Note: the PDK is modified. The flow below ran on ASAP7 with modified .lib files, in which the cells' delays, pin capacitances and power were randomly rescaled. The results are therefore not those of the original ASAP7. The other PDK files (.lef, .gds, wire RC) are unchanged.

==> src/rtl/jsp_bus_pkg.sv <==
// jsp_bus_pkg: shared responder state encoding and parameter defaults.
package jsp_bus_pkg;
    typedef enum logic [2:0] {
        ST_IDLE,
        ST_WAIT,
        ST_ACCESS,
        ST_ACK,
        ST_GRANT
    } resp_state_t;
    localparam int DEF_WAIT_STATES    = 1;
    localparam int DEF_TIMEOUT_CYCLES = 255;
endpackage

==> src/rtl/down_counter.sv <==
// down_counter: loadable down counter that parks at zero.
module down_counter #(
    parameter int WIDTH = 4
) (
    input  logic             clk,
    input  logic             rst_n,
    input  logic             load,
    input  logic             en,
    input  logic [WIDTH-1:0] load_val,
    output logic             zero
);
    logic [WIDTH-1:0] count;
    assign zero = count == '0;
    always_ff @(posedge clk or negedge rst_n) begin
        if (!rst_n) count <= '0;
        else if (load) count <= load_val;
        else if (en && !zero) count <= count - WIDTH'(1);
    end
endmodule

==> src/rtl/mem_bus_responder.sv <==
// mem_bus_responder: main-bus RAM access sequencer with external-master grant; MEM_RESP_WATCHDOG_EN adds a grant watchdog.
module mem_bus_responder
    import jsp_bus_pkg::*;
#(
    parameter int WAIT_STATES    = DEF_WAIT_STATES,
    parameter int TIMEOUT_CYCLES = DEF_TIMEOUT_CYCLES
) (
    input  logic        clk,
    input  logic        rst_n,
    input  logic        mem_assert_main,
    input  logic        mem_load_main,
    input  logic        bus_request,
    input  logic [15:0] addr,
    input  logic [7:0]  bus_in,
    input  logic [7:0]  ram_rdata,
    output logic [15:0] ram_addr,
    output logic [7:0]  ram_wdata,
    output logic        ram_we,
    output logic        ram_re,
    output logic [7:0]  bus_out,
    output logic        bus_oe,
    output logic        mem_ack,
    output logic        stall,
    output logic        bus_grant,
    output logic        timeout_err
);
    localparam logic [3:0] WAIT_LOAD = 4'(WAIT_STATES > 0 ? WAIT_STATES - 1 : 0);
    resp_state_t state;
    logic        is_read, wait_zero, grant_ok, mem_req;
    logic [7:0]  bus_hold;
    assign mem_req = !mem_assert_main || !mem_load_main;
    // RAM data arrives during ACK, so it is passed through then and held afterwards
    assign bus_out = bus_oe ? ram_rdata : bus_hold;
`ifdef MEM_RESP_WATCHDOG_EN
    logic lockout, wd_zero;
    assign grant_ok = bus_request && !lockout;
    down_counter #(.WIDTH(8)) u_watchdog (
        .clk      (clk),
        .rst_n    (rst_n),
        .load     (state == ST_IDLE && grant_ok),
        .en       (state == ST_GRANT),
        .load_val (8'(TIMEOUT_CYCLES - 1)),
        .zero     (wd_zero)
    );
`else
    assign grant_ok = bus_request;
`endif
    down_counter #(.WIDTH(4)) u_wait (
        .clk      (clk),
        .rst_n    (rst_n),
        .load     (state == ST_IDLE && !grant_ok && mem_req),
        .en       (state == ST_WAIT),
        .load_val (WAIT_LOAD),
        .zero     (wait_zero)
    );
    always_ff @(posedge clk or negedge rst_n) begin
        if (!rst_n) begin
            state       <= ST_IDLE;
            ram_addr    <= '0;
            ram_wdata   <= '0;
            bus_hold    <= '0;
            ram_we      <= 1'b0;
            ram_re      <= 1'b0;
            bus_oe      <= 1'b0;
            mem_ack     <= 1'b1;
            stall       <= 1'b0;
            bus_grant   <= 1'b0;
            timeout_err <= 1'b0;
            is_read     <= 1'b0;
`ifdef MEM_RESP_WATCHDOG_EN
            lockout     <= 1'b0;
`endif
        end else begin
            ram_we  <= 1'b0;
            ram_re  <= 1'b0;
            bus_oe  <= 1'b0;
            mem_ack <= 1'b1;
`ifdef MEM_RESP_WATCHDOG_EN
            if (!bus_request) lockout <= 1'b0;
`endif
            case (state)
                ST_IDLE: begin
                    if (grant_ok) begin
                        state     <= ST_GRANT;
                        bus_grant <= 1'b1;
                        stall     <= 1'b1;
                    end else if (mem_req) begin
                        state       <= WAIT_STATES == 0 ? ST_ACCESS : ST_WAIT;
                        stall       <= 1'b1;
                        ram_addr    <= addr;
                        ram_wdata   <= bus_in;
                        is_read     <= !mem_assert_main;
                        timeout_err <= timeout_err || (!mem_assert_main && !mem_load_main);
                        if (WAIT_STATES == 0) begin
                            ram_re <= !mem_assert_main;
                            ram_we <= mem_assert_main;
                        end
                    end
                end
                ST_WAIT: begin
                    if (wait_zero) begin
                        state  <= ST_ACCESS;
                        ram_re <= is_read;
                        ram_we <= !is_read;
                    end
                end
                ST_ACCESS: begin
                    state   <= ST_ACK;
                    stall   <= 1'b0;
                    mem_ack <= 1'b0;
                    bus_oe  <= is_read;
                end
                ST_ACK: begin
                    state <= ST_IDLE;
                    if (is_read) bus_hold <= ram_rdata;
                end
                ST_GRANT: begin
                    if (!bus_request) begin
                        state     <= ST_IDLE;
                        bus_grant <= 1'b0;
                        stall     <= 1'b0;
                    end
`ifdef MEM_RESP_WATCHDOG_EN
                    else if (wd_zero) begin
                        state       <= ST_IDLE;
                        bus_grant   <= 1'b0;
                        stall       <= 1'b0;
                        timeout_err <= 1'b1;
                        lockout     <= 1'b1;
                    end
`endif
                end
                default: state <= ST_IDLE;
            endcase
        end
    end
endmodule

==> config.mk <==
export PLATFORM = asap7
export DESIGN_NAME = mem_bus_responder
export DESIGN_NICKNAME = d
export VERILOG_FILES = /design/src/rtl/jsp_bus_pkg.sv /design/src/rtl/down_counter.sv /design/src/rtl/mem_bus_responder.sv
export SDC_FILE = /design/constraint.sdc
export NUM_CORES = 1
export LEC_CHECK = 0
export ABC_AREA = 0
export BUFFER_PORTS_ARGS = -buffer_cell BUFx2_ASAP7_75t_R
export CAP_MARGIN = 5
export CORE_ASPECT_RATIO = 0.5
export CORE_MARGIN = 0.5
export CORE_UTILIZATION = 40
export CORNER = WC
export CTS_BUF_LIST = BUFx8_ASAP7_75t_R
export DETAILED_ROUTE_END_ITERATION = 6
export PLACE_DENSITY = 0.63
export SYNTH_ARGS = -nofsm -noshare
export SYNTH_HDL_FRONTEND = slang
export SYNTH_SLANG_ARGS = --single-unit
export WC_NLDM_LIB_FILES = /design/modified/asap7sc7p5t_AO_RVT_SS_nldm_211120.lib /design/modified/asap7sc7p5t_INVBUF_RVT_SS_nldm_220122.lib /design/modified/asap7sc7p5t_OA_RVT_SS_nldm_211120.lib /design/modified/asap7sc7p5t_SIMPLE_RVT_SS_nldm_211120.lib /design/modified/asap7sc7p5t_SEQ_RVT_SS_nldm_220123.lib
==> constraint.sdc <==
# times in ps, capacitances in fF
create_clock -name clk -period 1280 [get_ports clk]
set_clock_uncertainty 5 [all_clocks]
set_input_delay 64 -clock clk [delete_from_list [all_inputs] [get_ports clk]]
set_output_delay 64 -clock clk [all_outputs]
set_load 0.5 [all_outputs]
==> asap7_excerpts/config.mk <==
# Some lines of asap7/config.mk
# A value set with ?= is a default, which the design's own settings replace.
export DONT_USE_CELLS          = *x1p*_ASAP7* *xp*_ASAP7*
export DONT_USE_CELLS          += SDF* ICG*
export MIN_ROUTING_LAYER       ?= M2
export MIN_CLK_ROUTING_LAYER   ?= M4
export MAX_ROUTING_LAYER       ?= M7
==> asap7_excerpts/tech.lef <==
# Some lines of asap7/lef/asap7_tech_1x_201209.lef
LAYER M1
  TYPE ROUTING ;
  DIRECTION VERTICAL ;
  PITCH 0.036 ;
  WIDTH 0.018 ;
END M1
LAYER M2
  TYPE ROUTING ;
  DIRECTION HORIZONTAL ;
  WIDTH 0.018 ;
  PITCH 0.045 0.036 ;
END M2
LAYER M3
  TYPE ROUTING ;
  DIRECTION VERTICAL ;
  PITCH 0.036 ;
  WIDTH 0.018 ;
END M3
LAYER M4
  TYPE ROUTING ;
  DIRECTION HORIZONTAL ;
  PITCH 0.048 ;
  WIDTH 0.024 ;
END M4
LAYER M5
  TYPE ROUTING ;
  DIRECTION VERTICAL ;
  PITCH 0.048 ;
  WIDTH 0.024 ;
END M5
LAYER M6
  TYPE ROUTING ;
  DIRECTION HORIZONTAL ;
  PITCH 0.064 ;
  WIDTH 0.032 ;
END M6
LAYER M7
  TYPE ROUTING ;
  DIRECTION VERTICAL ;
  PITCH 0.064 ;
  WIDTH 0.032 ;
  TYPE ROUTING ;
  DIRECTION VERTICAL ;
END M7
# Some lines of asap7/lef/asap7sc7p5t_28_R_1x_220121a.lef
SITE asap7sc7p5t
  CLASS CORE ;
  SIZE 0.054 BY 0.270 ;
END asap7sc7p5t
==> asap7_excerpts/setRC.tcl <==
# Some lines of asap7/setRC.tcl
# kohm/um and fF/um, for estimates until the routed wires are extracted.
set_layer_rc -layer M2 -resistance 4.62311E-02 -capacitance 1.84542E-01
set_layer_rc -layer M3 -resistance 3.63251E-02 -capacitance 1.53955E-01
set_layer_rc -layer M4 -resistance 2.03083E-02 -capacitance 1.89434E-01
set_layer_rc -layer M5 -resistance 1.93005E-02 -capacitance 1.71593E-01
set_layer_rc -layer M6 -resistance 1.18619E-02 -capacitance 1.76146E-01
set_layer_rc -layer M7 -resistance 1.25311E-02 -capacitance 1.47030E-01
set_wire_rc -signal -resistance 3.23151E-02 -capacitance 1.73323E-01
set_wire_rc -clock -resistance 5.13971E-02 -capacitance 1.44549E-01
==> asap7_excerpts/modified/cells.lib <==
/* Modified .lib (not the original ASAP7 values) */
/* An excerpt, not the whole library; the values are the modified ones that the flow read. Cells:
   for some kinds of gate, the type with the most total area after synthesis. It also covers part of
   the worst setup path after layout. Delay tables are given for some arcs of that path, cut to the
   rows and columns near its slews and loads. The other tables are samples, cut to their first index
   points. All files have the units and conditions of the first. Other cells, attributes and tables
   are omitted. */
/* /design/modified/asap7sc7p5t_AO_RVT_SS_nldm_211120.lib (modified) */
library (asap7sc7p5t_AO_RVT_SS_nldm_211120) {
  delay_model : table_lookup;
  capacitive_load_unit (1,ff);
  leakage_power_unit : "1pW";
  time_unit : "1ps";
  voltage_unit : "1V";
  nom_voltage : 0.63;
  lu_table_template (delay_template_7x7_x1) {
    variable_1 : input_net_transition;
    variable_2 : total_output_net_capacitance;
  }
  power_lut_template (power_template_7x7_x1) {
    variable_1 : input_transition_time;
    variable_2 : total_output_net_capacitance;
  }
  cell (AO21x2_ASAP7_75t_R) {
    area : 0.10206;
    leakage_power () {
      value : 6359.92;
    }
    pin (Y) {
      direction : output;
      function : "(A1 * A2) + (B)";
      timing () {
        related_pin : "A1";
        timing_sense : positive_unate;
        timing_type : combinational;
        cell_rise (delay_template_7x7_x1) {
          index_1 ("5, 10");
          index_2 ("1.44, 2.88");
          values ( \
            "29.5807, 35.3908", \
            "30.9056, 36.7134" \
          );
        }
      }
      internal_power () {
        related_pin : "B";
        when : "(!A1 * !A2)";
        rise_power (power_template_7x7_x1) {
          index_1 ("5, 10");
          index_2 ("1.44, 2.88, 5.76");
          values ( \
            "0.120944, 0.126311, 0.130671", \
            "0.119315, 0.124618, 0.129282" \
          );
        }
      }
    }
    pin (A1) {
      direction : input;
      capacitance : 0.43771;
    }
    pin (A2) {
      direction : input;
      capacitance : 0.450233;
    }
    pin (B) {
      direction : input;
      capacitance : 0.450745;
    }
  }
}
/* /design/modified/asap7sc7p5t_INVBUF_RVT_SS_nldm_220122.lib (modified) */
library (asap7sc7p5t_INVBUF_RVT_SS_nldm_211120) {
  lu_table_template (delay_template_7x7_x1) {
    variable_1 : input_net_transition;
    variable_2 : total_output_net_capacitance;
  }
  cell (BUFx2_ASAP7_75t_R) {
    area : 0.0729;
    pin (Y) {
      direction : output;
      function : "A";
      timing () {
        related_pin : "A";
        timing_sense : positive_unate;
        timing_type : combinational;
        cell_rise (delay_template_7x7_x1) {
          index_1 ("160, 320");
          index_2 ("1.44, 2.88");
          values ( \
            "111.503, 122.073", \
            "146.107, 158.056" \
          );
        }
      }
    }
    pin (A) {
      direction : input;
      capacitance : 0.5065;
    }
  }
  cell (BUFx6f_ASAP7_75t_R) {
    area : 0.1458;
    leakage_power () {
      value : 7411.6;
    }
    pin (Y) {
      direction : output;
      function : "A";
    }
    pin (A) {
      direction : input;
      capacitance : 1.11924;
    }
  }
  cell (INVx1_ASAP7_75t_R) {
    area : 0.04374;
    leakage_power () {
      value : 1025.38;
    }
    pin (Y) {
      direction : output;
      function : "!A";
      timing () {
        related_pin : "A";
        timing_sense : negative_unate;
        timing_type : combinational;
        cell_rise (delay_template_7x7_x1) {
          index_1 ("80, 160");
          index_2 ("1.44, 2.88, 5.76");
          values ( \
            "66.9628, 92.8586, 131.202", \
            "89.0215, 125.205, 178.971" \
          );
        }
      }
    }
    pin (A) {
      direction : input;
      capacitance : 0.590341;
    }
  }
}
/* /design/modified/asap7sc7p5t_OA_RVT_SS_nldm_211120.lib (modified) */
library (asap7sc7p5t_OA_RVT_SS_nldm_211120) {
  lu_table_template (delay_template_7x7_x1) {
    variable_1 : input_net_transition;
    variable_2 : total_output_net_capacitance;
  }
  cell (OA21x2_ASAP7_75t_R) {
    area : 0.10206;
    leakage_power () {
      value : 4367.44;
    }
    pin (Y) {
      direction : output;
      function : "(A1 * B) + (A2 * B)";
      timing () {
        related_pin : "A1";
        timing_sense : positive_unate;
        timing_type : combinational;
        cell_rise (delay_template_7x7_x1) {
          index_1 ("5, 10, 20");
          index_2 ("1.44, 2.88");
          values ( \
            "38.9545, 46.4394", \
            "40.9296, 48.4248", \
            "45.3831, 52.8425" \
          );
        }
      }
    }
    pin (A1) {
      direction : input;
      capacitance : 0.415534;
    }
    pin (A2) {
      direction : input;
      capacitance : 0.439768;
    }
    pin (B) {
      direction : input;
      capacitance : 0.430602;
    }
  }
}
/* /design/modified/asap7sc7p5t_SIMPLE_RVT_SS_nldm_211120.lib (modified) */
library (asap7sc7p5t_SIMPLE_RVT_SS_nldm_211120) {
  lu_table_template (delay_template_7x7_x1) {
    variable_1 : input_net_transition;
    variable_2 : total_output_net_capacitance;
  }
  power_lut_template (power_template_7x7_x1) {
    variable_1 : input_transition_time;
    variable_2 : total_output_net_capacitance;
  }
  cell (AND4x1_ASAP7_75t_R) {
    area : 0.10206;
    leakage_power () {
      value : 3749.01;
    }
    pin (Y) {
      direction : output;
      function : "(A * B * C * D)";
      timing () {
        related_pin : "A";
        timing_sense : positive_unate;
        timing_type : combinational;
        cell_rise (delay_template_7x7_x1) {
          index_1 ("5, 10, 20");
          index_2 ("0.72, 1.44");
          values ( \
            "47.8029, 55.7506", \
            "49.0699, 56.9892", \
            "51.9331, 59.8594" \
          );
        }
      }
      internal_power () {
        related_pin : "D";
        rise_power (power_template_7x7_x1) {
          index_1 ("5, 10, 20");
          index_2 ("0.72, 1.44, 2.88");
          values ( \
            "0.0589889, 0.0606215, 0.0627465", \
            "0.0576583, 0.0591371, 0.0612974", \
            "0.0556609, 0.0571627, 0.059253" \
          );
        }
      }
    }
    pin (A) {
      direction : input;
      capacitance : 0.613898;
    }
    pin (B) {
      direction : input;
      capacitance : 0.567145;
    }
    pin (C) {
      direction : input;
      capacitance : 0.563113;
    }
    pin (D) {
      direction : input;
      capacitance : 0.584394;
    }
  }
  cell (NAND2x1_ASAP7_75t_R) {
    area : 0.08748;
    leakage_power () {
      value : 1744.03;
    }
    pin (Y) {
      direction : output;
      function : "(!A) + (!B)";
      timing () {
        related_pin : "A";
        timing_sense : negative_unate;
        timing_type : combinational;
        cell_rise (delay_template_7x7_x1) {
          index_1 ("5, 10, 20");
          index_2 ("0.72, 1.44, 2.88");
          values ( \
            "21.8895, 28.8303, 42.4196", \
            "24.2939, 31.2943, 44.94", \
            "29.4672, 36.4252, 50.0713" \
          );
        }
      }
    }
    pin (A) {
      direction : input;
      capacitance : 0.73067;
    }
    pin (B) {
      direction : input;
      capacitance : 0.730311;
    }
  }
  cell (NOR2x1_ASAP7_75t_R) {
    area : 0.08748;
    leakage_power () {
      value : 2894.41;
    }
    pin (Y) {
      direction : output;
      function : "(!A * !B)";
      timing () {
        related_pin : "A";
        timing_sense : negative_unate;
        timing_type : combinational;
        cell_rise (delay_template_7x7_x1) {
          index_1 ("5, 10, 20");
          index_2 ("0.72, 1.44, 2.88");
          values ( \
            "19.2437, 25.6608, 38.355", \
            "21.496, 27.9607, 40.7071", \
            "25.395, 31.9081, 44.732" \
          );
        }
      }
    }
    pin (A) {
      direction : input;
      capacitance : 0.836782;
    }
    pin (B) {
      direction : input;
      capacitance : 0.850532;
    }
  }
  cell (OR4x1_ASAP7_75t_R) {
    area : 0.10206;
    leakage_power () {
      value : 2231.17;
    }
    pin (Y) {
      direction : output;
      function : "(A) + (B) + (C) + (D)";
      timing () {
        related_pin : "A";
        timing_sense : positive_unate;
        timing_type : combinational;
        cell_rise (delay_template_7x7_x1) {
          index_1 ("5, 10, 20");
          index_2 ("0.72, 1.44");
          values ( \
            "27.2598, 34.1604", \
            "29.9098, 36.8116", \
            "34.9096, 41.8258" \
          );
        }
      }
    }
    pin (A) {
      direction : input;
      capacitance : 0.44319;
    }
    pin (B) {
      direction : input;
      capacitance : 0.407904;
    }
    pin (C) {
      direction : input;
      capacitance : 0.404682;
    }
    pin (D) {
      direction : input;
      capacitance : 0.419957;
    }
  }
  cell (TIEHIx1_ASAP7_75t_R) {
    area : 0.04374;
    leakage_power () {
      value : 1.55736;
    }
    pin (H) {
      direction : output;
      function : "1";
    }
  }
}
/* /design/modified/asap7sc7p5t_SEQ_RVT_SS_nldm_220123.lib (modified) */
library (asap7sc7p5t_SEQ_RVT_SS_nldm_220123) {
  lu_table_template (delay_template_7x7) {
    variable_1 : input_net_transition;
    variable_2 : total_output_net_capacitance;
  }
  power_lut_template (passive_power_template_7x1) {
    variable_1 : input_transition_time;
  }
  cell (DFFASRHQNx1_ASAP7_75t_R) {
    area : 0.37908;
    leakage_power () {
      value : 5285.79;
    }
    pin (QN) {
      direction : output;
      function : "IQN";
      timing () {
        related_pin : "CLK";
        timing_sense : non_unate;
        timing_type : rising_edge;
        cell_fall (delay_template_7x7) {
          index_1 ("20, 40, 80");
          index_2 ("5.76, 11.52");
          values ( \
            "204.065, 255.376", \
            "214.898, 266.264", \
            "232.285, 283.658" \
          );
        }
      }
    }
    pin (CLK) {
      direction : input;
      capacitance : 0.399263;
      internal_power () {
        when : "(!D * !RESETN * !SETN * !QN)";
        rise_power (passive_power_template_7x1) {
          index_1 ("5, 10");
          values ( \
            "0.208023, 0.206482" \
          );
        }
      }
    }
    pin (D) {
      direction : input;
      capacitance : 0.485586;
    }
    pin (RESETN) {
      direction : input;
      capacitance : 0.647703;
    }
    pin (SETN) {
      direction : input;
      capacitance : 0.944297;
    }
    ff (IQN,IQNN) {
      clear : "!SETN";
      clocked_on : "CLK";
      next_state : "!D";
      preset : "!RESETN";
    }
  }
}
Results with the modified .lib:
# [Cells and area after synthesis, for the excerpt's cell types]
[synth_cells_by_type] cell_type="DFFASRHQNx1" count=47 total_area_um2=17.817
[synth_cells_by_type] cell_type="AND4x1" count=33 total_area_um2=3.368
[synth_cells_by_type] cell_type="AO21x2" count=20 total_area_um2=2.041
[synth_cells_by_type] cell_type="INVx1" count=45 total_area_um2=1.968
[synth_cells_by_type] cell_type="BUFx6f" count=7 total_area_um2=1.021
[synth_cells_by_type] cell_type="BUFx2" count=10 total_area_um2=0.729
[synth_cells_by_type] cell_type="NAND2x1" count=4 total_area_um2=0.350
[synth_cells_by_type] cell_type="OA21x2" count=3 total_area_um2=0.306
[synth_cells_by_type] cell_type="OR4x1" count=3 total_area_um2=0.306
[synth_cells_by_type] cell_type="NOR2x1" count=2 total_area_um2=0.175
[synth_cells_by_type] cell_type="TIEHIx1" count=1 total_area_um2=0.044
[synth_cells_by_type] cell_type="other types (20)" count=63 total_area_um2=6.634
[synth_cells_by_type] cell_type="total" count=238 total_area_um2=34.759

# [Slew, load and delay along the final worst setup path]
# Loads are pin plus wire capacitance. Wire resistance can move a delay away from a plain table lookup.
[layout_path_start] kind="reg-to-output" launch_clk_at_ps=132.0
[layout_arcs] cell_type="DFFASRHQNx1" arc="CLK->QN" edges="rise->fall" input_wire_delay_ps=0.0 input_slew_ps=41.7 fanout=9 output_load_fF=6.37 arc_delay_ps=220.7 out_arrival_ps=352.6
[layout_arcs] cell_type="INVx1" arc="A->Y" edges="fall->rise" input_wire_delay_ps=0.8 input_slew_ps=148.9 fanout=9 output_load_fF=5.50 arc_delay_ps=167.4 out_arrival_ps=520.8
[layout_arcs] cell_type="BUFx2" arc="A->Y" edges="rise->rise" input_wire_delay_ps=0.4 input_slew_ps=211.2 fanout=1 output_load_fF=0.71 arc_delay_ps=117.0 out_arrival_ps=638.2
[layout_path_end] arrival_time_ps=638.2 required_time_ps=1211.0 setup_slack_ps=572.8

Results with the modified .lib:
==> results.md <==
* Hold Path Depth at 4
* Mapped cell area at 34.8 um2
* Number of DRC markers in iteration 0 at 36
* Mean post-synth cell area at ~0.15 um2
* Critical path peak fanout at 9
* Crit share post-route at 55.3%
* Area occupied by multi-input gates at approximately 13 um2
* Die Wd at between 10 and 15 um
* Leading area contributor after synthesis: DFFASRHQNx1
* Vias in the first global route at roughly 2,800
* CTS Sinks at 47
* Unrepaired setup endpoints after global routing: no
* HPWL after detailed placement at between 400 and 500 um
* Tmin final at slightly above 700 ps
* Die area at around 110 um2
* Pre-antenna DRT Iters at 3
* R2R depth at 4
* Largest net degree at the start of global routing at 29
* Critical Path RT at around 1200 ps
* WP depth at 2
* Port bufs at 75
* Pleak at between 700 and 800 nW
* Site Rows at 24
* Fin. max-slew vios at 0
* Critical path's largest stage delay at around 220 ps
* CP bufs+invs at 2
* Crit path max-delay cell type: DFFASRHQNx1
* DR DRC count at 0
* Cell variety after synth at 31
* Final setup TNS at 0 ps
* CTS tree: built
* CP Capture Type: primary output
* Crit-path cells: INVx1, BUFx2
* Post-route ant nets at 0
* Worst path arrival time at around 640 ps
* Core area at 85.0 um2
* Final GP Congestion at 0.533
* Avg Vias per Cell at around 6.3
* Worst Max-Slew Pin Slew at 250 ps
* Area Growth Syn to Fin at 31.9%
* Initial Util at roughly two fifths
* Most used DFF post-synth: DFFASRHQNx1
* Final setup vio count at 0
* Peak supply drop at 0.919 mV
* Yosys warnings at 1
* # Post-CTS Setup Buffers at 0
* Max-cap violation count at 0
* Final WL at about 680 um
* CTS Buf Count at 5
* Worst Path Class, Setup: flop to primary output
* Top post-synthesis cells by area: DFFASRHQNx1 (51%), AND4x1 (9.7%), AO21x2 (5.9%), INVx1 (5.7%), AO21x1 (5.3%)
* Register bit count reported by yosys at between 40 and 50
* Total congestion overflow at 0
* Worst skew pair latency at between 100 and 150 ps
* Status: completed
* Share of cells above drive strength 1 at 42.9%
* Register Area at approximately 18 um2
* Cell family with most CP delay: buffers and inverters
* Worst setup SP type: flop
* Tot Pwr at 142 uW
* Root buffer cell: BUFx8
* DIE HEIGHT at between 7 and 8 um
* IO Pins at 76
* HP Class: input port to flop
* Fill count at 467
* Sequential fraction of the synthesis area at approximately half
* Total GRT Usage at ~8.4%
* Total number of vias at ~2,700
* Mapped Cells at around 240
* H-Tree Level Count at 2
* Clock Tree Buf Depth at 2
* Highest achievable clock rate at roughly 1400 MHz
* First-pass GRT wire length at about 1200 um
* Antenna Cells at 0
* Clk slew on worst S/H paths at 47 ps
* P per Cell Area at around 3000 nW/um2
* Area fraction of the dominant cell type after synthesis at 51.3%
* Final #Nets at 425
* DR WL/cell at 1.56 um
* Slew headroom at around 22%
* CTS Hold Bufs at 40
* Final hold vios at 0
* FFs w/ async S/R, synth at 100%
==> worst paths after layout <==
kind | from | end | slack (ps)
worst max-delay path | bus_oe | bus_oe | 573
worst min-delay path | bus_in[0] | ram_wdata[0] | 29
worst min register to register | u_wait.count[3] | u_wait.count[3] | 123
worst max register to register | state[2] | ram_addr[5] | 608
min in group asynchronous | rst_n | mem_ack | 62
max in group asynchronous | rst_n | timeout_err | 1010
==> metrics by stage <==
step	std cells	hold slack (ps)	util, %	instance area (um2)	setup slack (ps)
after CTS	437	26.9	53.9	45.8	566
after floorplan	284	-8.26	-	36.8	740
after global routing	437	26.2	53.9	45.8	548
after global placement	389	103	49.0	41.6	613
after detailed placement	389	105	49.0	41.6	610
final	437	29.4	53.9	45.8	573
==> state kept, by name (all words and copies together) (netlist names), 3 cells and up <==
name          cells
ram_addr         16
u_wait.count      4
state             3
bus_hold          8
ram_wdata         8
==> power breakdown <==
part | internal, mW | switching, mW | leakage (nW) | total [mW]
Combinational | 0.0308 | 0.0317 | 609 | 0.0631
Sequential | 0.0508 | 0.00724 | 140 | 0.0582
Clock | 0.00937 | 0.0111 | 30.0 | 0.0205
Total | 0.0909 | 0.0500 | 779 | 0.142
==> Yosys cell counts (all sizes together), types with 2 or more instances <==
cell and count:
NAND2 5, AND2 11, NAND3 2, AO21 41, AND3 8, INV 48
AO32 2, OR5 2, BUF 20, AND4 33, NOR2 2, OR3 3
DFFASRHQN 47, OR4 3, OA21 3, AOI211 2
==> layout make-up <==
type	instances	share of cell area [%]
inverters	48	4.77
clock inverters	2	0.382
multi-input cells	122	27.3
repair buffers	117	18.8
tie cells	47	4.48
well taps	48	3.05
clock buffers	6	2.29
flip-flops and latches	47	38.9
==> worst reg2reg max path: stages, from the launching register on <==
cell,delay [ps]
DFFASRHQNx1,144
BUFx2,129
AND3x2,129
NAND3x2,163
AO21x2,69
==> routing by layer <==
layer  track usage, %  wire [um]  up-vias  share of wire, %
M7                  0          0        -                 0
M6                  0          0        0                 0
M5               2.21         28        0               4.1
M4               2.63         57       60               8.4
M3               17.1        339      175                50
M2               18.7        255     1445                38
M1                  -          -     1052                 -
==> layout by cell type (no fill, tap or decap), types with 3 or more instances in the layout <==
cell type    count
AO21x1          21
OR3x1            3
TIEHIx1         47
BUFx8            6
AO21x2          20
AND3x1           7
INVx1           45
OR4x1            3
OA21x2           3
AND2x2          11
AND4x1          33
BUFx2          115
NAND2x1          4
DFFASRHQNx1     47
==> cells by family after synthesis <==
logic type      synth area share (%)
simple gates                    20.4
buf+inv                         12.6
compound gates                  15.6
flops                           51.3
other cells                    0.126
Power figures use the tool's default switching activity.
